<file path="src/rtl/multicycle_ctrl.sv">
// multicycle_ctrl: control FSM sequencing the shared RV32 datapath one
// instruction at a time (fetch, decode, execute, memory, writeback).
// Inputs: clk, rst_n (async active-low), run, opcode, func3, mem_ready,
//   alu_zero.
// Outputs: alu_op, alusrc, mem_to_reg, regwrite, mem_read, mem_write, iord,
//   ir_write, pc_write, branch, retire, trap, trap_cause.
// Optional macro PERF_CNT_EN adds cycle_cnt and instret counter outputs.
module multicycle_ctrl #(
    parameter int MEM_TIMEOUT = 16,
    parameter int CNT_W       = 32
) (
    input  logic       clk,
    input  logic       rst_n,
    input  logic       run,
    input  logic [6:0] opcode,
    input  logic [2:0] func3,
    input  logic       mem_ready,
    input  logic       alu_zero,
    output logic [1:0] alu_op,
    output logic       alusrc,
    output logic       mem_to_reg,
    output logic       regwrite,
    output logic       mem_read,
    output logic       mem_write,
    output logic       iord,
    output logic       ir_write,
    output logic       pc_write,
    output logic       branch,
    output logic       retire,
    output logic       trap,
    output logic [1:0] trap_cause
`ifdef PERF_CNT_EN
    ,
    output logic [CNT_W-1:0] cycle_cnt,
    output logic [CNT_W-1:0] instret
`endif
);
    localparam logic [6:0] OP_R  = 7'b0110011;
    localparam logic [6:0] OP_LD = 7'b0000011;
    localparam logic [6:0] OP_ST = 7'b0100011;
    localparam logic [6:0] OP_BR = 7'b1100011;
    localparam int TW = (MEM_TIMEOUT > 1) ? $clog2(MEM_TIMEOUT + 1) : 1;

    typedef enum logic [3:0] {
        S_IDLE, S_FETCH, S_DECODE, S_EXEC_R, S_WB_R, S_ADDR,
        S_MEM_RD, S_WB_LD, S_MEM_WR, S_BRANCH, S_TRAP
    } state_t;

    state_t        state_q, state_d, ret_st;
    logic [TW-1:0] tmo_q, tmo_d;
    logic          st_q, st_d;
    logic          bne_q, bne_d;
    logic [1:0]    cause_q, cause_d;
    logic [1:0]    alu_op_q, alu_op_d;
    logic          alusrc_q, alusrc_d;
    logic          mem_to_reg_q, mem_to_reg_d;
    logic          regwrite_q, regwrite_d;
    logic          mem_read_q, mem_read_d;
    logic          mem_write_q, mem_write_d;
    logic          iord_q, iord_d;
    logic          branch_q, branch_d;
    logic          trap_q, trap_d;
    logic          wait_st, tmo_hit;

    // Next state, trap cause and the memory wait counter.
    always_comb begin
        wait_st = (state_q == S_FETCH) || (state_q == S_MEM_RD) ||
                  (state_q == S_MEM_WR);
        // A ready on the limit cycle wins over the timeout.
        tmo_hit = (MEM_TIMEOUT != 0) && wait_st && !mem_ready &&
                  (int'(tmo_q) + 1 >= MEM_TIMEOUT);
        ret_st  = run ? S_FETCH : S_IDLE;
        state_d = state_q;
        cause_d = cause_q;
        st_d    = st_q;
        bne_d   = bne_q;
        tmo_d   = '0;
        unique case (state_q)
            S_IDLE:   if (run) state_d = S_FETCH;
            S_FETCH:  if (mem_ready) state_d = S_DECODE;
            S_DECODE: begin
                unique case (1'b1)
                    opcode == OP_R: state_d = S_EXEC_R;
                    (opcode == OP_LD) || (opcode == OP_ST): begin
                        state_d = S_ADDR;
                        st_d    = (opcode == OP_ST);
                    end
                    (opcode == OP_BR) && (func3[2:1] == 2'b00): begin
                        state_d = S_BRANCH;
                        bne_d   = func3[0];
                    end
                    default: begin
                        state_d = S_TRAP;
                        cause_d = 2'b01;
                    end
                endcase
            end
            S_EXEC_R: state_d = S_WB_R;
            S_ADDR:   state_d = st_q ? S_MEM_WR : S_MEM_RD;
            S_MEM_RD: if (mem_ready) state_d = S_WB_LD;
            S_MEM_WR: if (mem_ready) state_d = ret_st;
            S_WB_R, S_WB_LD, S_BRANCH: state_d = ret_st;
            S_TRAP:   state_d = S_TRAP;
            default:  state_d = S_IDLE;
        endcase
        if (tmo_hit) begin
            state_d = S_TRAP;
            cause_d = 2'b10;
        end else if (wait_st && !mem_ready && (MEM_TIMEOUT != 0)) begin
            tmo_d = tmo_q + 1'b1;
        end
    end

    // Moore outputs decoded from the next state so they leave a flop.
    always_comb begin
        alu_op_d     = 2'b00;
        alusrc_d     = 1'b0;
        mem_to_reg_d = 1'b0;
        regwrite_d   = 1'b0;
        mem_read_d   = 1'b0;
        mem_write_d  = 1'b0;
        iord_d       = 1'b0;
        branch_d     = 1'b0;
        trap_d       = 1'b0;
        unique case (state_d)
            S_FETCH:  mem_read_d = 1'b1;
            S_EXEC_R: alu_op_d = 2'b10;
            S_WB_R: begin
                alu_op_d   = 2'b10;
                regwrite_d = 1'b1;
            end
            S_ADDR:   alusrc_d = 1'b1;
            S_MEM_RD: begin
                mem_read_d = 1'b1;
                iord_d     = 1'b1;
                alusrc_d   = 1'b1;
            end
            S_WB_LD: begin
                regwrite_d   = 1'b1;
                mem_to_reg_d = 1'b1;
            end
            S_MEM_WR: begin
                mem_write_d = 1'b1;
                iord_d      = 1'b1;
                alusrc_d    = 1'b1;
            end
            S_BRANCH: begin
                alu_op_d = 2'b01;
                branch_d = 1'b1;
            end
            S_TRAP:   trap_d = 1'b1;
            default:  ;
        endcase
    end

`ifdef PERF_CNT_EN
    logic [CNT_W-1:0] cycle_cnt_q, cycle_cnt_d;
    logic [CNT_W-1:0] instret_q, instret_d;

    always_comb begin
        cycle_cnt_d = cycle_cnt_q;
        instret_d   = instret_q;
        if ((state_q != S_IDLE) && (state_q != S_TRAP))
            cycle_cnt_d = cycle_cnt_q + 1'b1;
        if (retire)
            instret_d = instret_q + 1'b1;
    end

    assign cycle_cnt = cycle_cnt_q;
    assign instret   = instret_q;
`else
    logic unused_cnt_w;
    assign unused_cnt_w = (CNT_W > 0);
`endif

    always_ff @(posedge clk or negedge rst_n) begin
        if (!rst_n) begin
            state_q      <= S_IDLE;
            tmo_q        <= '0;
            st_q         <= 1'b0;
            bne_q        <= 1'b0;
            cause_q      <= 2'b00;
            alu_op_q     <= 2'b00;
            alusrc_q     <= 1'b0;
            mem_to_reg_q <= 1'b0;
            regwrite_q   <= 1'b0;
            mem_read_q   <= 1'b0;
            mem_write_q  <= 1'b0;
            iord_q       <= 1'b0;
            branch_q     <= 1'b0;
            trap_q       <= 1'b0;
`ifdef PERF_CNT_EN
            cycle_cnt_q  <= '0;
            instret_q    <= '0;
`endif
        end else begin
            state_q      <= state_d;
            tmo_q        <= tmo_d;
            st_q         <= st_d;
            bne_q        <= bne_d;
            cause_q      <= cause_d;
            alu_op_q     <= alu_op_d;
            alusrc_q     <= alusrc_d;
            mem_to_reg_q <= mem_to_reg_d;
            regwrite_q   <= regwrite_d;
            mem_read_q   <= mem_read_d;
            mem_write_q  <= mem_write_d;
            iord_q       <= iord_d;
            branch_q     <= branch_d;
            trap_q       <= trap_d;
`ifdef PERF_CNT_EN
            cycle_cnt_q  <= cycle_cnt_d;
            instret_q    <= instret_d;
`endif
        end
    end

    assign alu_op     = alu_op_q;
    assign alusrc     = alusrc_q;
    assign mem_to_reg = mem_to_reg_q;
    assign regwrite   = regwrite_q;
    assign mem_read   = mem_read_q;
    assign mem_write  = mem_write_q;
    assign iord       = iord_q;
    assign branch     = branch_q;
    assign trap       = trap_q;
    assign trap_cause = cause_q;

    // Same-cycle qualified strobes.
    assign ir_write = (state_q == S_FETCH) && mem_ready;
    assign pc_write = ir_write ||
                      ((state_q == S_BRANCH) && (alu_zero ^ bne_q));
    assign retire   = (state_q == S_WB_R) || (state_q == S_WB_LD) ||
                      (state_q == S_BRANCH) ||
                      ((state_q == S_MEM_WR) && mem_ready);
endmodule

</file>
<file path="config.mk">
export PLATFORM = ihp-sg13g2
export DESIGN_NAME = multicycle_ctrl
export DESIGN_NICKNAME = d
export VERILOG_FILES = /design/src/rtl/multicycle_ctrl.sv
export SDC_FILE = /design/constraint.sdc
export NUM_CORES = 1
export LEC_CHECK = 0
export BUFFER_PORTS_ARGS = -buffer_cell sg13g2_buf_1
export CAP_MARGIN = 20
export CORE_ASPECT_RATIO = 0.8
export CORE_UTILIZATION = 45
export CTS_CLUSTER_DIAMETER = 100
export CTS_CLUSTER_SIZE = 7
export DETAILED_ROUTE_END_ITERATION = 6
export PLACE_DENSITY_LB_ADDON = 0.2
export SYNTH_ARGS = -nofsm -noshare
export SYNTH_HDL_FRONTEND = slang
export SYNTH_SLANG_ARGS = --single-unit
</file>
<file path="constraint.sdc">
create_clock -name clk -period 1.3 [get_ports clk]
set_input_delay 0.195 -clock clk [delete_from_list [all_inputs] [get_ports clk]]
set_output_delay 0.195 -clock clk [all_outputs]
set_load 0.02 [all_outputs]
</file>
==> flow_metrics.tcl, run 1 <==
set metrics [dict create \
    status "finished clean" \
    syn_to_final_growth_pct 22.9 \
    ys_warn_count 1 \
    finalCritPeriodShare_pct 96.3 \
    final_cell_mix "52 x buf_1, 18 x dfrbpq_1, 15 x nor2_1" \
    hp-class "in -> reg" \
    nWellTaps 0 \
    tritoncts "built" \
    wl_per_cell_um 23.3 \
    path_clk_slew_ns 0.04 \
    port_buffers 29 \
    gr-usage-all-layers_pct 5.92 \
    antenna_found_initial 0 \
    synth_area_mm2 0.00221 \
    grt_overflow_total 0 \
    fillCellCount 263 \
    dieArea_mm2 0.0111 \
    synthTopCellsByArea "dfrbpq_1 47%, nor2_1 4.9%, nor2b_1 3.3%" \
    wl_um 4620 \
    synth-seq-cells 21 \
    drt-pass1-iter-count 4 \
    total_power_uw 2470 \
    cp.required_ns 1.37 \
    io_pins 30 \
    grt_pass1_wl_um 7250 \
    synthCells 138 \
    synth_top_area_share_pct 46.6 \
    root_buffer "buf_4" \
    die_w_um 113 \
    fp-row-count 16 \
    cts_hold_buf 0 \
    placed_cells 181 \
    ir_worst_vdd_v 0.00766 \
    hold_ws_ns 0.205 \
    htreeDepth 2 \
    power.switching_uw 768 \
    clkSinkCount 21 \
    vias 1202 \
    power_frac_clock_pct 11.9 \
    multi_input_area_mm2 0.00109 \
    clock_skew_ns 0.00446 \
    swShare_pct 31.0 \
    biggestRegsByFlops "state_q: 4 flops, tmo_q: 4 flops" \
    core-area_mm2 0.00470 \
    viasPerCell 6.07 \
    fin_cells 198 \
    rsz0062_at_grt "true" \
    drv_fanout 0 \
    p_comb_share_pct 40.0 \
    drive_above_1_share_pct 15.7 \
    cp_max_fo 6 \
    cts_inserted_buffers 5 \
    ys_types 33 \
    clk_latency_ns 0.19 \
    slew_viol_final 0 \
    grt_pass1_vias 1197 \
    synth_top_area_cell "dfrbpq_1" \
    hold_violations 0 \
    grt_max_degree 9 \
    min_period_ns 1.25 \
    power_density_mw_per_mm2 912 \
    die_y_um 97.7 \
    start_util_pct 47.0 \
    hpwl_um 3590 \
    seqPwrFrac_pct 48.0 \
    fmax_ghz 0.799 \
    drt-initial-drc-count 65 \
    seq_area_frac_synth_pct 46.6 \
    synth_nets 153 \
    power_leakage_uw 0.139 \
    max_cap_viol_count 0 \
    final-setup-viol-count 0 \
    place_congestion 0.455 \
    layout.area.seq_mm2 0.00103 \
    final_common_cell "buf_1" \
    drc 0 \
    endpoint_kind "flop" \
    p_int_uw 1710 \
    diodes 0 \
    worstSetupPathType "reg -> reg" \
    tightest_slew_ns 0.228 \
    arrival_ns 1.32 \
    cp-start-kind "flop" \
    fin_nets 212 \
    post_synth.cell_area_avg_um2 16.0 \
    ant_nets 0 \
    slew_headroom_pct 90.9 \
    clock_path_buffers 2 \
]
area by class of cell:
type                            instances  share of cell area (%)
Sequential cell                        21                    38.1
Clock inverter                          3                   0.602
Inverter                                6                    1.40
Clock buffer                            5                    2.67
Multi-Input combinational cell        103                    40.1
Timing Repair Buffer                   60                    17.1
kinds of logic (layout without fill, tap and decap cells):
| kind of cell | Yosys count | count (layout) | synth area share [%] |
|---|---|---|---|
| buffers and inverters | 14 | 74 | 6.41 |
| AOI/OAI and AO/OA | 25 | 25 | 11.7 |
| DFF | 21 | 21 | 46.6 |
| and+or+nand+nor | 71 | 71 | 30.2 |
| xor gates and xnor gates | 4 | 4 | 2.63 |
| muxes | 3 | 3 | 2.47 |
critical path, stage by stage, from the launching register on:
cell and delay (ns):
dfrbpq_2 0.22, buf_2 0.09, nor2b_2 0.09, and2_1 0.14
a221oi_1 0.09, and2_2 0.14, inv_4 0.03, and4_1 0.16
mux2_1 0.17
final timing paths:
check | startpoint | end | slack (ns) | cells after the start
setup / recovery | state_q[0] | bne_q | 0.05 | 8
hold / removal | func3[0] | bne_q | 0.20 | 2
setup reg to reg | state_q[0] | bne_q | 0.05 | 8
hold reg to reg | tmo_q[0] | tmo_q[0] | 0.30 | 1
max in group asynchronous | rst_n | alusrc | 0.74 | 2
min in group asynchronous | rst_n | state_q[2] | 0.35 | 1
timing repair:
action,CTS,global route
setup buffers,0,9
pin swaps,0,7
resized for setup,1,14
endpoints found under the setup margin,1,9
power groups by stage:
stage               clock [uW]  combinational [uW]  sequential (uW)
finish                     295                 991             1190
global route               333                1090             1200
CTS                        304                 881             1180
detailed placement           0                 877             1190
global placement             0                 859             1190
floorplan                    0                 600             1210
stage by stage:
stage          util (%)  worst slack, ns  instance area [um^2]  TNS [ns]
2_1_floorplan         -           0.0784                  2210         0
3_3_place_gp       52.8           0.0395                  2480         0
3_5_place_dp       52.8          -0.0136                  2480   -0.0136
4_1_cts            54.7           0.0120                  2570         0
5_1_grt            57.7          -0.0338                  2710   -0.0916
6_report           57.7           0.0477                  2710         0
per-layer routing:
layer / GRT usage [%] / vias to the layer above / routed length (um)
Metal1: - / 608 / -
Metal2: 14.4 / 563 / 2380
Metal3: 9.77 / 31 / 2100
Metal4: 0 / 0 / 137
Metal5: 0 / - / 0
Yosys cell counts:
cell type  number
buf_4           1
nor2b_2         3
a221oi_1        1
nand3b_1        1
o21ai_1         8
buf_1           2
inv_1           5
and2_2          1
and4_1          1
nor2_2          2
nor2b_1         8
or2_1           3
mux2_1          3
nand2b_1        5
nand3_1         3
or3_1           2
nand2_1         7
buf_2           3
nor3_1          3
a21oi_1         6
a21o_1          4
a22oi_1         6
and3_1          4
nor2_1         15
dfrbpq_1       21
xor2_1          2
and2_1          4
nand2_2         1
buf_8           2
nand4_1         5
inv_4           1
nor4_1          3
xnor2_1         2
Note: power is estimated with default switching activity, not from simulation.
==> inputs of run 2 (changes only) <==
--- a/config.mk
+++ b/config.mk
@@ -7,8 +7,10 @@
 export LEC_CHECK = 0
 export BUFFER_PORTS_ARGS = -buffer_cell sg13g2_buf_1
 export CAP_MARGIN = 20
+export CELL_PAD_IN_SITES_DETAIL_PLACEMENT = 1
+export CELL_PAD_IN_SITES_GLOBAL_PLACEMENT = 2
 export CORE_ASPECT_RATIO = 0.8
-export CORE_UTILIZATION = 45
+export CORE_UTILIZATION = 35
 export CTS_CLUSTER_DIAMETER = 100
 export CTS_CLUSTER_SIZE = 7
 export DETAILED_ROUTE_END_ITERATION = 6
==> run 2 against run 1 <==
Global-route usage down 0.43 points. Total power up 4.5%. Sequential power about the same. Critical path type unchanged.
==> flow_metrics.tcl, run 2 (synthesized netlist as in run 1, its figures left out) <==
set metrics [dict create \
    grt_pass1_wl_um 8030 \
    wl_metal2_um 2840 \
    wl_um 5200 \
    fmax_ghz 0.807 \
    hpwl_um 4010 \
    cts_inserted_buffers 5 \
    place_congestion 0.507 \
    core-area_mm2 0.00601 \
    wl_metal3_um 2290 \
    tritoncts "built" \
    min_period_ns 1.24 \
    vias 1209 \
    total_power_uw 2580 \
    clkSinkCount 21 \
    final_cell_mix "55 x buf_1, 17 x dfrbpq_1, 15 x nor2_1" \
    cts_hold_buf 0 \
    fin_nets 221 \
    grt_pass1_vias 1272 \
    endpoint_kind "flop" \
    fp-row-count 18 \
    min_from "func3[0]" \
    htreeDepth 2 \
    start_util_pct 36.7 \
    gr-usage-all-layers_pct 5.49 \
    drc 0 \
    max_cap_viol_count 0 \
    grt_overflow_total 0 \
    cp_max_fo 7 \
    tns_ns 0 \
    hold_violations 0 \
    ir_worst_vdd_v 0.00600 \
    final-setup-viol-count 0 \
    clock_path_buffers 2 \
    syn_to_final_growth_pct 26.9 \
    worstSetupPathType "reg -> reg" \
    final_common_cell "buf_1" \
    setup_ws_ns 0.0606 \
    r2r_cells 8 \
    die_w_um 124 \
    finalCritPeriodShare_pct 95.3 \
    dieArea_mm2 0.0131 \
    slew_headroom_pct 90.5 \
    rr_endpoint "bne_q" \
    arrival_ns 1.31 \
    biggestRegsByFlops "state_q: 4 flops, tmo_q: 4 flops" \
    clock_skew_ns 0.00288 \
    ant_nets 0 \
    nWellTaps 0 \
    wl_per_cell_um 25.1 \
    rsz0062_at_grt "true" \
    clk_latency_ns 0.18 \
    drt-initial-drc-count 35 \
    diodes 0 \
    post-place-ws_ns -0.0462 \
    cp-endpoint "bne_q" \
    drt-pass1-iter-count 4 \
    die_y_um 106 \
    crit_start "state_q[3]" \
    wl_metal4_um 73 \
    port_buffers 29 \
    antenna_found_initial 0 \
    io_pins 30 \
    root_buffer "buf_4" \
    power_leakage_uw 0.193 \
    slew_viol_final 0 \
    grt_max_degree 9 \
    power_density_mw_per_mm2 923 \
    rrSetupSlack_ns 0.06 \
    tightest_slew_ns 0.239 \
    cp-start-kind "flop" \
    cp.required_ns 1.37 \
    viasPerCell 5.84 \
    status "finished clean" \
    hp-class "in -> reg" \
    drv_fanout 0 \
    drive_above_1_share_pct 17.4 \
    reg2reg_from "state_q[3]" \
    path_clk_slew_ns 0.04 \
]
run 2: cell count changes in the layout (fill, tap and decap cells not counted):
| cell | previous run | this run |
|---|---|---|
| buf_2 | 7 | 11 |
| nor4_1 | 1 | 2 |
| buf_8 | 1 | 3 |
| buf_1 | 52 | 55 |
| dfrbpq_2 | 3 | 4 |
| nand2b_1 | 3 | 4 |
| inv_2 | 0 | 1 |
| nand2b_2 | 2 | 1 |
| inv_1 | 8 | 7 |
| a21oi_1 | 4 | 5 |
| a21oi_2 | 2 | 1 |
| nor4_2 | 2 | 1 |
| dfrbpq_1 | 18 | 17 |
run 2: metrics by stage:
step           hold slack, ns  utilization, %  instance area, um^2  cells
3_5_place_dp            0.295            42.2                 2540    187
2_1_floorplan           0.269               -                 2210    138
3_3_place_gp            0.281            42.2                 2540    187
5_1_grt                 0.199            46.6                 2800    207
6_report                0.202            46.6                 2800    207
4_1_cts                 0.197            44.1                 2650    198
run 2: routing by layer:
| layer | GRT usage [%] | share of wire, % | vias to the layer above |
|---|---|---|---|
| Metal1 | - | - | 628 |
| Metal2 | 14.1 | 55 | 563 |
| Metal3 | 8.68 | 44 | 18 |
| Metal4 | 0 | 1.4 | 0 |
| Metal5 | 0 | 0 | - |
run 2: worst max-delay path, stage by stage, from the launching register on:
cell and delay [ns]:
dfrbpq_2 0.24, nor2_2 0.11, buf_2 0.11, nand2_2 0.06, a21o_1 0.13, and2_2 0.11, inv_4 0.03, and4_1 0.16
mux2_1 0.16
run 2: timing repair:
action,CTS,global route
pin swaps,1,16
gates resized for setup,2,20
endpoints found under the hold margin,0,0
setup buffers,3,9
endpoints found under the setup margin,3,9
run 2: worst min path at each step:
stage	to	slack [ns]	cells after the start
after floorplan	tmo_q[0]	0.27	1
after global placement	tmo_q[0]	0.28	1
after detailed placement	tmo_q[0]	0.29	1
after CTS	bne_q	0.20	2
after global routing	bne_q	0.20	2
final	bne_q	0.20	2
run 2: power breakdown:
part	internal (uW)	switching [uW]
clock	148	136
combinational	514	580
sequential	1110	93.8
run 2: cell type report:
class,count,area [um^2]
clock buffer,5,72.6
sequential,21,1040
inverter,6,39.9
multi-input combinational,103,1070
fill,435,3210
timing repair buffer,69,570
clock inverter,3,16.3
